==> config.mk <==
export PLATFORM = asap7
export DESIGN_NAME = enc_lane_scheduler_flat
export DESIGN_NICKNAME = d
export VERILOG_FILES = /design/src/rtl/enc_lane_scheduler_if.sv /design/src/rtl/enc_lane_scheduler.sv /design/src/flat_wrapper.sv
export SDC_FILE = /design/constraint.sdc
export NUM_CORES = 1
export LEC_CHECK = 0
export ABC_AREA = 1
export ABC_CLOCK_PERIOD_IN_PS = 540
export BUFFER_PORTS_ARGS = -buffer_cell BUFx4_ASAP7_75t_R
export CAP_MARGIN = 20
export CELL_PAD_IN_SITES_DETAIL_PLACEMENT = 2
export CELL_PAD_IN_SITES_GLOBAL_PLACEMENT = 2
export CORE_UTILIZATION = 25
export CORNER = WC
export CTS_BUF_LIST = BUFx8_ASAP7_75t_R
export CTS_CLUSTER_SIZE = 40
export DETAILED_ROUTE_END_ITERATION = 7
export PLACE_DENSITY = 0.74
export SLEW_MARGIN = 20
export SYNTH_ARGS = -nofsm -noshare
export SYNTH_HDL_FRONTEND = slang
export SYNTH_SLANG_ARGS = --single-unit
==> constraint.sdc <==
# times in ps, capacitances in fF
create_clock -name enc_clk -period 540 [get_ports enc_clk]
set_input_delay 108 -clock enc_clk [delete_from_list [all_inputs] [get_ports enc_clk]]
set_output_delay 108 -clock enc_clk [all_outputs]
set_load 0.5 [all_outputs]
==> src/rtl/enc_lane_scheduler_if.sv <==
// Handshake and lane bus between the ordered-set/transport sources,
// the lane scheduler and the downstream symbol encoder.
interface enc_lane_scheduler_if;
  logic       sched_en;
  logic [1:0] gen_speed;
  logic       os_valid;
  logic [3:0] os_type;
  logic [7:0] os_lane_0;
  logic [7:0] os_lane_1;
  logic       os_ready;
  logic       tl_valid;
  logic [7:0] tl_lane_0;
  logic [7:0] tl_lane_1;
  logic       tl_ready;
  logic [7:0] lane_0_tx;
  logic [7:0] lane_1_tx;
  logic [3:0] d_sel;
  logic       enable;
  logic       sym_start;

  // Source/encoder side: drives requests, observes grants and lane output.
  modport master (
    output sched_en, gen_speed, os_valid, os_type, os_lane_0, os_lane_1,
    output tl_valid, tl_lane_0, tl_lane_1,
    input  os_ready, tl_ready, lane_0_tx, lane_1_tx, d_sel, enable, sym_start
  );

  // Scheduler side.
  modport slave (
    input  sched_en, gen_speed, os_valid, os_type, os_lane_0, os_lane_1,
    input  tl_valid, tl_lane_0, tl_lane_1,
    output os_ready, tl_ready, lane_0_tx, lane_1_tx, d_sel, enable, sym_start
  );
endinterface

==> src/rtl/enc_lane_scheduler.sv <==
// Two-lane symbol scheduler: arbitrates ordered-set and transport byte
// pairs into whole symbols (1, 8 or 16 bytes depending on generation),
// with a burst limit so ordered sets cannot starve waiting transport data.
module enc_lane_scheduler #(
  parameter int OS_BURST_MAX = 4
) (
  input logic                  enc_clk,
  input logic                  rst,
  enc_lane_scheduler_if.slave  bus
);

  localparam int BW = (OS_BURST_MAX < 1) ? 1 : $clog2(OS_BURST_MAX + 1);
  localparam logic [BW-1:0] BURST_MAX = BW'(OS_BURST_MAX);

  typedef enum logic [1:0] {
    IDLE   = 2'd0,
    OS_SYM = 2'd1,
    TL_SYM = 2'd2
  } state_t;

  state_t        state_reg, state_next, pick;
  logic [3:0]    cnt_reg, cnt_next;      // byte index within symbol
  logic [3:0]    last_reg, last_next;    // latched L-1 of current symbol
  logic [BW-1:0] burst_reg, burst_next;  // OS symbols granted while TL waits
  logic [3:0]    os_type_reg;
  logic          req_ok, boundary;

  logic [7:0]    os_byte [2];
  logic [7:0]    tl_byte [2];
  logic [7:0]    lane_reg [2];
  logic [3:0]    d_sel_reg;
  logic          enable_reg, sym_start_reg;

  // Last byte index for a generation; reserved speed never starts a symbol.
  function automatic logic [3:0] sym_last(input logic [1:0] spd);
    case (spd)
      2'd1:    return 4'd15;
      2'd2:    return 4'd7;
      default: return 4'd0;
    endcase
  endfunction

  assign os_byte[0] = bus.os_lane_0;
  assign os_byte[1] = bus.os_lane_1;
  assign tl_byte[0] = bus.tl_lane_0;
  assign tl_byte[1] = bus.tl_lane_1;

  assign bus.os_ready  = (state_reg == OS_SYM);
  assign bus.tl_ready  = (state_reg == TL_SYM);
  assign bus.lane_0_tx = lane_reg[0];
  assign bus.lane_1_tx = lane_reg[1];
  assign bus.d_sel     = d_sel_reg;
  assign bus.enable    = enable_reg;
  assign bus.sym_start = sym_start_reg;

  // Next-symbol decision at IDLE or the last byte; otherwise advance the byte counter.
  always_comb begin
    state_next = state_reg;
    cnt_next   = cnt_reg;
    last_next  = last_reg;
    burst_next = burst_reg;
    pick       = IDLE;
    req_ok     = bus.sched_en && (bus.gen_speed != 2'd3);
    boundary   = (state_reg == IDLE) || (cnt_reg == last_reg);

    if (req_ok && bus.tl_valid && (burst_reg == BURST_MAX)) begin
      pick = TL_SYM;
    end else if (req_ok && bus.os_valid) begin
      pick = OS_SYM;
    end else if (req_ok && bus.tl_valid) begin
      pick = TL_SYM;
    end

    if (boundary) begin
      state_next = pick;
      cnt_next   = 4'd0;
      // L is captured here so a gen_speed change only affects the next symbol.
      if (pick != IDLE) begin
        last_next = sym_last(bus.gen_speed);
      end
      if (pick == OS_SYM) begin
        if (bus.tl_valid) begin
          burst_next = burst_reg + 1'b1;
        end
      end else begin
        burst_next = '0;
      end
    end else begin
      cnt_next = cnt_reg + 4'd1;
    end
  end

  // FSM and counter registers; reset aborts any symbol in flight.
  always_ff @(posedge enc_clk or negedge rst) begin
    if (!rst) begin
      state_reg   <= IDLE;
      cnt_reg     <= 4'd0;
      last_reg    <= 4'd0;
      burst_reg   <= '0;
      os_type_reg <= 4'd0;
    end else begin
      state_reg <= state_next;
      cnt_reg   <= cnt_next;
      last_reg  <= last_next;
      burst_reg <= burst_next;
      if (state_reg == OS_SYM && cnt_reg == 4'd0) begin
        os_type_reg <= bus.os_type;
      end
    end
  end

  // Encoder control registered in step with the lane bytes.
  always_ff @(posedge enc_clk or negedge rst) begin
    if (!rst) begin
      d_sel_reg     <= 4'd9;
      enable_reg    <= 1'b0;
      sym_start_reg <= 1'b0;
    end else begin
      case (state_reg)
        OS_SYM: begin
          d_sel_reg     <= (cnt_reg == 4'd0) ? bus.os_type : os_type_reg;
          enable_reg    <= 1'b1;
          sym_start_reg <= (cnt_reg == 4'd0);
        end
        TL_SYM: begin
          d_sel_reg     <= 4'd8;
          enable_reg    <= 1'b1;
          sym_start_reg <= (cnt_reg == 4'd0);
        end
        default: begin
          d_sel_reg     <= 4'd9;
          enable_reg    <= 1'b0;
          sym_start_reg <= 1'b0;
        end
      endcase
    end
  end

  // Per-lane output byte: granted source byte, or zero when that source has no data.
  for (genvar gi = 0; gi < 2; gi++) begin : g_lane
    always_ff @(posedge enc_clk or negedge rst) begin
      if (!rst) begin
        lane_reg[gi] <= 8'h00;
      end else begin
        case (state_reg)
          OS_SYM:  lane_reg[gi] <= bus.os_valid ? os_byte[gi] : 8'h00;
          TL_SYM:  lane_reg[gi] <= bus.tl_valid ? tl_byte[gi] : 8'h00;
          default: lane_reg[gi] <= 8'h00;
        endcase
      end
    end
  end

endmodule
==> src/flat_wrapper.sv <==
// flat-port wrapper written by rule: the top's interface ports become plain ports
module enc_lane_scheduler_flat 
#(
  parameter int OS_BURST_MAX = 4
)
  (enc_clk, rst, bus_sched_en, bus_gen_speed, bus_os_valid, bus_os_type, bus_os_lane_0, bus_os_lane_1, bus_tl_valid, bus_tl_lane_0, bus_tl_lane_1, bus_os_ready, bus_tl_ready, bus_lane_0_tx, bus_lane_1_tx, bus_d_sel, bus_enable, bus_sym_start);
  enc_lane_scheduler_if bus_i ();
  input logic enc_clk;
  input logic rst;
  input wire logic [$bits(bus_i.sched_en)-1:0] bus_sched_en;
  input wire logic [$bits(bus_i.gen_speed)-1:0] bus_gen_speed;
  input wire logic [$bits(bus_i.os_valid)-1:0] bus_os_valid;
  input wire logic [$bits(bus_i.os_type)-1:0] bus_os_type;
  input wire logic [$bits(bus_i.os_lane_0)-1:0] bus_os_lane_0;
  input wire logic [$bits(bus_i.os_lane_1)-1:0] bus_os_lane_1;
  input wire logic [$bits(bus_i.tl_valid)-1:0] bus_tl_valid;
  input wire logic [$bits(bus_i.tl_lane_0)-1:0] bus_tl_lane_0;
  input wire logic [$bits(bus_i.tl_lane_1)-1:0] bus_tl_lane_1;
  output wire logic [$bits(bus_i.os_ready)-1:0] bus_os_ready;
  output wire logic [$bits(bus_i.tl_ready)-1:0] bus_tl_ready;
  output wire logic [$bits(bus_i.lane_0_tx)-1:0] bus_lane_0_tx;
  output wire logic [$bits(bus_i.lane_1_tx)-1:0] bus_lane_1_tx;
  output wire logic [$bits(bus_i.d_sel)-1:0] bus_d_sel;
  output wire logic [$bits(bus_i.enable)-1:0] bus_enable;
  output wire logic [$bits(bus_i.sym_start)-1:0] bus_sym_start;
  assign bus_i.sched_en = bus_sched_en;
  assign bus_i.gen_speed = bus_gen_speed;
  assign bus_i.os_valid = bus_os_valid;
  assign bus_i.os_type = bus_os_type;
  assign bus_i.os_lane_0 = bus_os_lane_0;
  assign bus_i.os_lane_1 = bus_os_lane_1;
  assign bus_i.tl_valid = bus_tl_valid;
  assign bus_i.tl_lane_0 = bus_tl_lane_0;
  assign bus_i.tl_lane_1 = bus_tl_lane_1;
  assign bus_os_ready = bus_i.os_ready;
  assign bus_tl_ready = bus_i.tl_ready;
  assign bus_lane_0_tx = bus_i.lane_0_tx;
  assign bus_lane_1_tx = bus_i.lane_1_tx;
  assign bus_d_sel = bus_i.d_sel;
  assign bus_enable = bus_i.enable;
  assign bus_sym_start = bus_i.sym_start;
  enc_lane_scheduler #(.OS_BURST_MAX(OS_BURST_MAX)) u_core (.enc_clk(enc_clk), .rst(rst), .bus(bus_i));
endmodule
==> results.yml, run 1 <==
clock_network:
  postCtsSetupRepairBufs: 0
  clk_latency_ps: 67
  cts_root_buf: "BUFx8"
  cts_sinks: 37
  clockBufferDepth: 2
  cts_tree: "done"
  cts-resized-gates: 0
  numCtsBuffers: 5
  cts-hold-fix-buffers: 0
  path_clk_slew_ps: 23
  htree_num_levels: 2
setup_path:
  cp_max_fo: 12
  criticalPathCategory: "register to primary output"
  cp-end-kind: "primary output"
  crit_required_ps: 432
  cp.arrival_ps: 350
  startpoint_type: "register"
floorplan:
  start_util_pct: 25.7
  core-area_um2: 113
  dieHeight_um: 12.8
  die_x_um: 12.8
  dieArea_um2: 163
  num_rows: 39
  io_pins: 67
power:
  power_density_nw_per_um2: 6350
  p_total_w: 0.000247
  leakage_nw: 401
  ir_drop_mv: 1.77
synthesis:
  ys_warn_count: 1
  ys_types: 28
  seq_area_frac_synth_pct: 48.5
  synth_seq_cells: 37
  syn_area_per_cell_um2: 0.145
  syn_area_um2: 28.9
  synthCells: 200
global_routing:
  grt_use_m3_pct: 9.10
  overflow: 0
  grt_pass1_wl_um: 1000
  grt_usage_pct: 4.81
  grtUsagem4_pct: 1.82
  grt_pass1_vias: 1998
  m2_usage_pct: 11.1
  grt_max_degree: 38
  grt_most_used_layer: "M2"
detailed_routing:
  drt_iter0_drc: 87
  via_count: 1981
  viasPerCell: 5.40
  wl_m3_um: 288
  drc: 0
  ant_nets: 0
  m4_length_um: 52
  firstDrtPassIters: 4
  drt-m2-wl_um: 255
  wl_per_cell_um: 1.69
  wl_um: 620
timing:
  fin_crit_sh_pct: 84.9
  rsz0062_at_grt: "false"
  worst_slew_pin_slew_ps: 177
  fin_crit_ps: 458
  fmax_mhz: 2180
  setup_tns_ps: 0
  skew_ps: 2.82
  finalSetupViolCount: 0
  slew-limit-headroom_pct: 44.7
  finalHoldViolations: 0
  drv_slew: 0
layout:
  layout.nets: 331
  synthToLayoutAreaGrowth_pct: 34.5
  drive_above_1_share_pct: 34.6
  insertedDiodeCount: 0
place:
  io_buffer_count: 66
  place_congestion: 0.512
  dp_hpwl_um: 490
min_path:
  hold_class: "input port to asynchronous set/reset pin"
flow_run:
  maxCapViolations: 0
run_status:
  outcome: "completed"
==> logic make-up after synthesis <==
kind of cell | share of synthesized area, %
buffers and inverters | 12.7
AND/OR/NAND/NOR | 17.7
AO/OA/AOI/OAI | 16.5
flip-flops | 48.5
XOR/XNOR | 4.44
other | 0.151
==> cell usage in the layout (no fill, tap or decap), drive strengths merged <==
| cell type | count |
|---|---|
| AO21 | 2 |
| XNOR2 | 3 |
| NOR2 | 9 |
| AND2 | 4 |
| AO32 | 16 |
| NAND3 | 6 |
| OR3 | 2 |
| AOI21 | 4 |
| XOR2 | 5 |
| TIEHI | 37 |
| AOI211 | 1 |
| NOR3 | 1 |
| AND3 | 4 |
| INV | 46 |
| NAND2 | 20 |
| BUF | 72 |
| DFFASRHQN | 37 |
| OAI21 | 17 |
| AND4 | 2 |
| OA21 | 1 |
==> cell type report <==
cell class	instances	area (um2)
fillers	637	73.7
flip-flops and latches	37	14.0
multi-input cells	97	11.2
repair buffers	67	6.81
well taps	78	2.27
inverters	43	1.97
tie cells	37	1.62
clock buffers	5	0.875
clock inverters	3	0.160
==> path summary, 6_finish.rpt <==
check                                                  start  slack [ps]                                 to  cells past startpoint
setup / recovery             u_core.state_reg[0]$_DFFE_PN0P_          82                       bus_os_ready                      2
hold / removal                                           rst          63  u_core.bus.lane_1_tx[0]$_DFF_PN0_                      1
setup reg to reg                 u_core.cnt_reg[0]$_DFF_PN0_         158     u_core.last_reg[3]$_DFFE_PN0P_                      6
hold reg to reg            u_core.os_type_reg[1]$_DFFE_PN0P_          83  u_core.os_type_reg[1]$_DFFE_PN0P_                      1
max in group asynchronous                                rst         391      u_core.bus.d_sel[0]$_DFF_PN1_                      1
min in group enc_clk                        bus_tl_lane_0[6]          81  u_core.bus.lane_0_tx[6]$_DFF_PN0_                      2
==> through the flow <==
step | utilization (%) | worst slack [ps] | cells | instance area [um2] | hold WS (ps)
after floorplan | - | 183 | 236 | 30.5 | 65.2
after global placement | 33.6 | 147 | 359 | 37.9 | 81.5
after detailed placement | 33.6 | 145 | 359 | 37.9 | 83.3
after CTS | 34.6 | 78.3 | 367 | 38.9 | 68.9
after global routing | 34.6 | 67.1 | 367 | 38.9 | 69.6
final | 34.6 | 81.8 | 367 | 38.9 | 62.9
==> layer usage <==
layer  vias up  part of all wire (%)
M4          25                   8.4
M2        1085                    41
M5           0                   3.9
M3         108                    46
M1         763                     -
M7           -                     0
M6           0                     0
==> worst max-delay path: stages (launching register included) <==
cell and delay (ps):
DFFASRHQNx1 125, NOR2x1 87, BUFx4 70
==> cell usage after synthesis <==
cell,n,area share (%)
AND2x2,2,0.60
AND2x4,2,1.0
AND3x1,2,0.60
AND3x2,2,0.71
AND4x1,1,0.35
AND4x2,1,0.40
AO21x1,2,0.60
AO32x1,16,6.5
AOI211x1,1,0.60
AOI21x1,4,1.6
BUFx2,19,4.8
BUFx3,2,0.60
BUFx6f,1,0.50
DFFASRHQNx1,37,48
INVx1,37,5.6
INVx2,6,1.2
NAND2x1,17,5.1
NAND2x2,3,1.5
NAND3x1,6,3.3
NOR2x1,8,2.4
NOR2x2,1,0.50
NOR3x1,1,0.55
OA21x2,1,0.35
OAI21x1,17,6.9
OR3x1,2,0.60
TIEHIx1,1,0.15
XNOR2x2,3,1.7
XOR2x2,5,2.8
==> power by group <==
group	leakage, nW	internal, W	total (W)	switching (W)
clock network	18.3	0.0000256	0.0000477	0.0000220
registers	75.4	0.0000760	0.0000890	0.0000129
logic	308	0.0000540	0.000110	0.0000560
total	401	0.000156	0.000247	0.0000910
No activity file was read; power rests on OpenSTA's default activity.
==> inputs of run 2 (changes only) <==
--- a/config.mk
+++ b/config.mk
@@ -5,8 +5,8 @@
 export SDC_FILE = /design/constraint.sdc
 export NUM_CORES = 1
 export LEC_CHECK = 0
-export ABC_AREA = 1
-export ABC_CLOCK_PERIOD_IN_PS = 540
+export ABC_AREA = 0
+export ABC_CLOCK_PERIOD_IN_PS = 470
 export BUFFER_PORTS_ARGS = -buffer_cell BUFx4_ASAP7_75t_R
 export CAP_MARGIN = 20
 export CELL_PAD_IN_SITES_DETAIL_PLACEMENT = 2
@@ -16,7 +16,7 @@
 export CTS_BUF_LIST = BUFx8_ASAP7_75t_R
 export CTS_CLUSTER_SIZE = 40
 export DETAILED_ROUTE_END_ITERATION = 7
-export PLACE_DENSITY = 0.74
+export PLACE_DENSITY = 0.75
 export SLEW_MARGIN = 20
 export SYNTH_ARGS = -nofsm -noshare
 export SYNTH_HDL_FRONTEND = slang
==> constraint.sdc (replaced) <==
# times in ps, capacitances in fF
create_clock -name enc_clk -period 470 [get_ports enc_clk]
set_input_delay 94 -clock enc_clk [delete_from_list [all_inputs] [get_ports enc_clk]]
set_output_delay 94 -clock enc_clk [all_outputs]
set_load 0.5 [all_outputs]
==> run 2 against run 1 <==
Effect of this change: combinational power rose by 21%; sequential share of layout area grew 2.6 points; first-iteration DRC count shrank 45%; critical path depth is 1 higher; die area is 7.4% lower; worst hold slack got worse by 14 ps; register-to-register slack got worse by 68 ps; critical endpoint unchanged; count of clock-buffer cells in the layout up 1; sequential cell count did not move; synthesized area shrank 8.7%.
==> results.yml, run 2 <==
run_status:
  outcome: "completed"
detailed_routing:
  drt_iter0_drc: 48
  firstDrtPassIters: 2
  wl_um: 600
  drc: 0
  ant_nets: 0
  wl_per_cell_um: 1.76
  via_count: 1876
  viasPerCell: 5.50
timing:
  worst_slew_pin_slew_ps: 149
  drv_slew: 0
  fin_crit_ps: 448
  skew_ps: 3.23
  rsz0062_at_grt: "false"
  setup_tns_ps: 0
  fin_crit_sh_pct: 95.4
  setup_ws_ps: 21.7
  finalSetupViolCount: 0
  slew-limit-headroom_pct: 53.5
  finalHoldViolations: 0
  fmax_mhz: 2230
place:
  place_congestion: 0.495
  io_buffer_count: 66
  dp_hpwl_um: 478
  dp_slack_ps: 85.7
  place_inst: 333
  placed_area_um2: 35.1
setup_path:
  crit_chain: "INVx1 -> NOR2x1 -> BUFx4"
  reg2reg_from: "u_core.cnt_reg[0]$_DFF_PN0_"
  cp_top_family: "flip-flops"
  cp_max_fo: 15
  rr_worst_depth: 5
  startpoint_type: "register"
  slowest_stage: "DFFASRHQNx1"
  slowest_delay_ps: 111
  crit_buf_inv: 2
  reg2reg_to: "u_core.burst_reg[0]$_DFFE_PN0P_"
  cp-end-kind: "primary output"
  crit_required_ps: 376
  cp.arrival_ps: 354
  r2r_setup_slack_ps: 90
  criticalPathCategory: "register to primary output"
synthesis:
  ys_types: 26
  synthTopCellsByCount: "DFFASRHQNx1 (37), INVx1 (31), BUFx2 (24)"
  syn_area_um2: 26.4
  syn_area_per_cell_um2: 0.146
  synth_seq_cells: 37
  synthCells: 181
  seq_area_frac_synth_pct: 53.1
  synth_area_leaders: "DFFASRHQNx1 (53%), AO32x1 (7.1%), BUFx2 (6.6%), INVx1 (5.1%), NOR2x1 (3.3%)"
  synth_compound_area_share_pct: 17.9
  synth.most_common_cell: "DFFASRHQNx1"
  synthAdderAreaFrac_pct: 0
  synth_xor_area_share_pct: 1.82
  ys_warn_count: 1
  synth_top_area_cell: "DFFASRHQNx1"
  synth_comb_area_leader: "compound AO/OA/AOI/OAI gates"
  synth_top_area_share_pct: 53.1
  synth_simple_gate_area_share_pct: 14.9
  dominantRegCellSynth: "DFFASRHQNx1"
  async_flop_share_pct: 100
power:
  power_density_nw_per_um2: 8570
  ir_drop_mv: 2.23
  leakage_nw: 370
  p_total_w: 0.000311
floorplan:
  core-area_um2: 102
  io_pins: 67
  start_util_pct: 25.9
  dieHeight_um: 12.3
  num_rows: 37
  die_x_um: 12.3
  dieArea_um2: 151
global_routing:
  grt_pass1_vias: 1999
  overflow: 0
  grt_pass1_wl_um: 946
  grt_max_degree: 38
  grt_usage_pct: 4.90
clock_network:
  htree_num_levels: 2
  path_clk_slew_ps: 23
  postCtsSetupRepairBufs: 0
  numCtsBuffers: 5
  cts-resized-gates: 0
  clockBufferDepth: 2
  cts-hold-fix-buffers: 0
  cts_sinks: 37
  cts_tree: "done"
  cts_root_buf: "BUFx8"
  clk_latency_ps: 66
layout:
  layout.nets: 309
  final_cells: 341
  n_fill_cell: 591
  layout_commonest_cell: "BUFx4"
  layout_common_cells: "BUFx4 (66), DFFASRHQNx1 (37), TIEHIx1 (37), INVx1 (32), AO32x1 (16)"
  insertedDiodeCount: 0
  drive_above_1_share_pct: 37.5
  stdcell_area_um2: 36.3
  synthToLayoutAreaGrowth_pct: 37.4
flow_run:
  maxCapViolations: 0
min_path:
  hold_class: "input port to asynchronous set/reset pin"
run 2: cell count changes in the layout (fill, tap and decap cells not counted), sizes merged, moves of 6 or more:
cell | before | now
INV | 46 | 33
OAI21 | 17 | 5
NAND2 | 20 | 9
NAND3 | 6 | 0
run 2: cells by family after synthesis:
group                     after synthesis
xor gates and xnor gates                3
DFF                                    37
other                                   1
buffers and inverters                  56
AOI/OAI and AO/OA                      42
and+or+nand+nor                        42
run 2: worst max path at each step:
stage / start / endpoint / slack, ps / cells after the start
floorplan: u_core.cnt_reg[0]$_DFF_PN0_ / u_core.burst_reg[0]$_DFFE_PN0P_ / 112 / 5
global placement: bus_os_valid / u_core.burst_reg[2]$_DFFE_PN0P_ / 90 / 6
detailed placement: bus_os_valid / u_core.burst_reg[2]$_DFFE_PN0P_ / 86 / 6
CTS: u_core.state_reg[1]$_DFFE_PN0P_ / bus_os_ready / 17 / 3
global route: u_core.state_reg[1]$_DFFE_PN0P_ / bus_os_ready / 5 / 3
finish: u_core.state_reg[1]$_DFFE_PN0P_ / bus_os_ready / 22 / 3
run 2: where the power goes:
part | leakage (nW) | switching [W] | internal, W | total, W
Combinational | 268 | 0.0000566 | 0.0000762 | 0.000133
Clock | 21.2 | 0.0000248 | 0.0000348 | 0.0000596
Sequential | 79.8 | 0.0000194 | 0.0000986 | 0.000118
run 2: final cells by class:
class                   instances  area [um2]  area share (%)
well taps                      74        2.16            5.95
tie cells                      37        1.62            4.46
multi-input cells              87        9.14            25.2
flip-flops and latches         37        14.0            38.7
repair buffers                 67        6.81            18.8
clock buffers                   6        1.05            2.89
clock inverters                 2       0.117           0.322
inverters                      31        1.36            3.74
run 2: layer usage:
layer / wire length, um / track usage [%]
M7: 0 / 0
M3: 272 / 9.46
M2: 242 / 10.9
M5: 31 / 2.36
M4: 53 / 1.46
M6: 0 / 0
run 2: through the flow:
stage,hold slack [ps],util (%)
2_1_floorplan,51.2,-
3_3_place_gp,87.0,34.4
3_5_place_dp,89.7,34.4
4_1_cts,54.3,35.6
5_1_grt,53.8,35.6
6_report,49.2,35.6
run 2: worst register-to-register path, stage delays in order (launching register included):
cell,delay [ps]
DFFASRHQNx1,128
AND3x4,63
AOI22x1,34
OA21x2,61
OA21x2,42
AO21x1,22
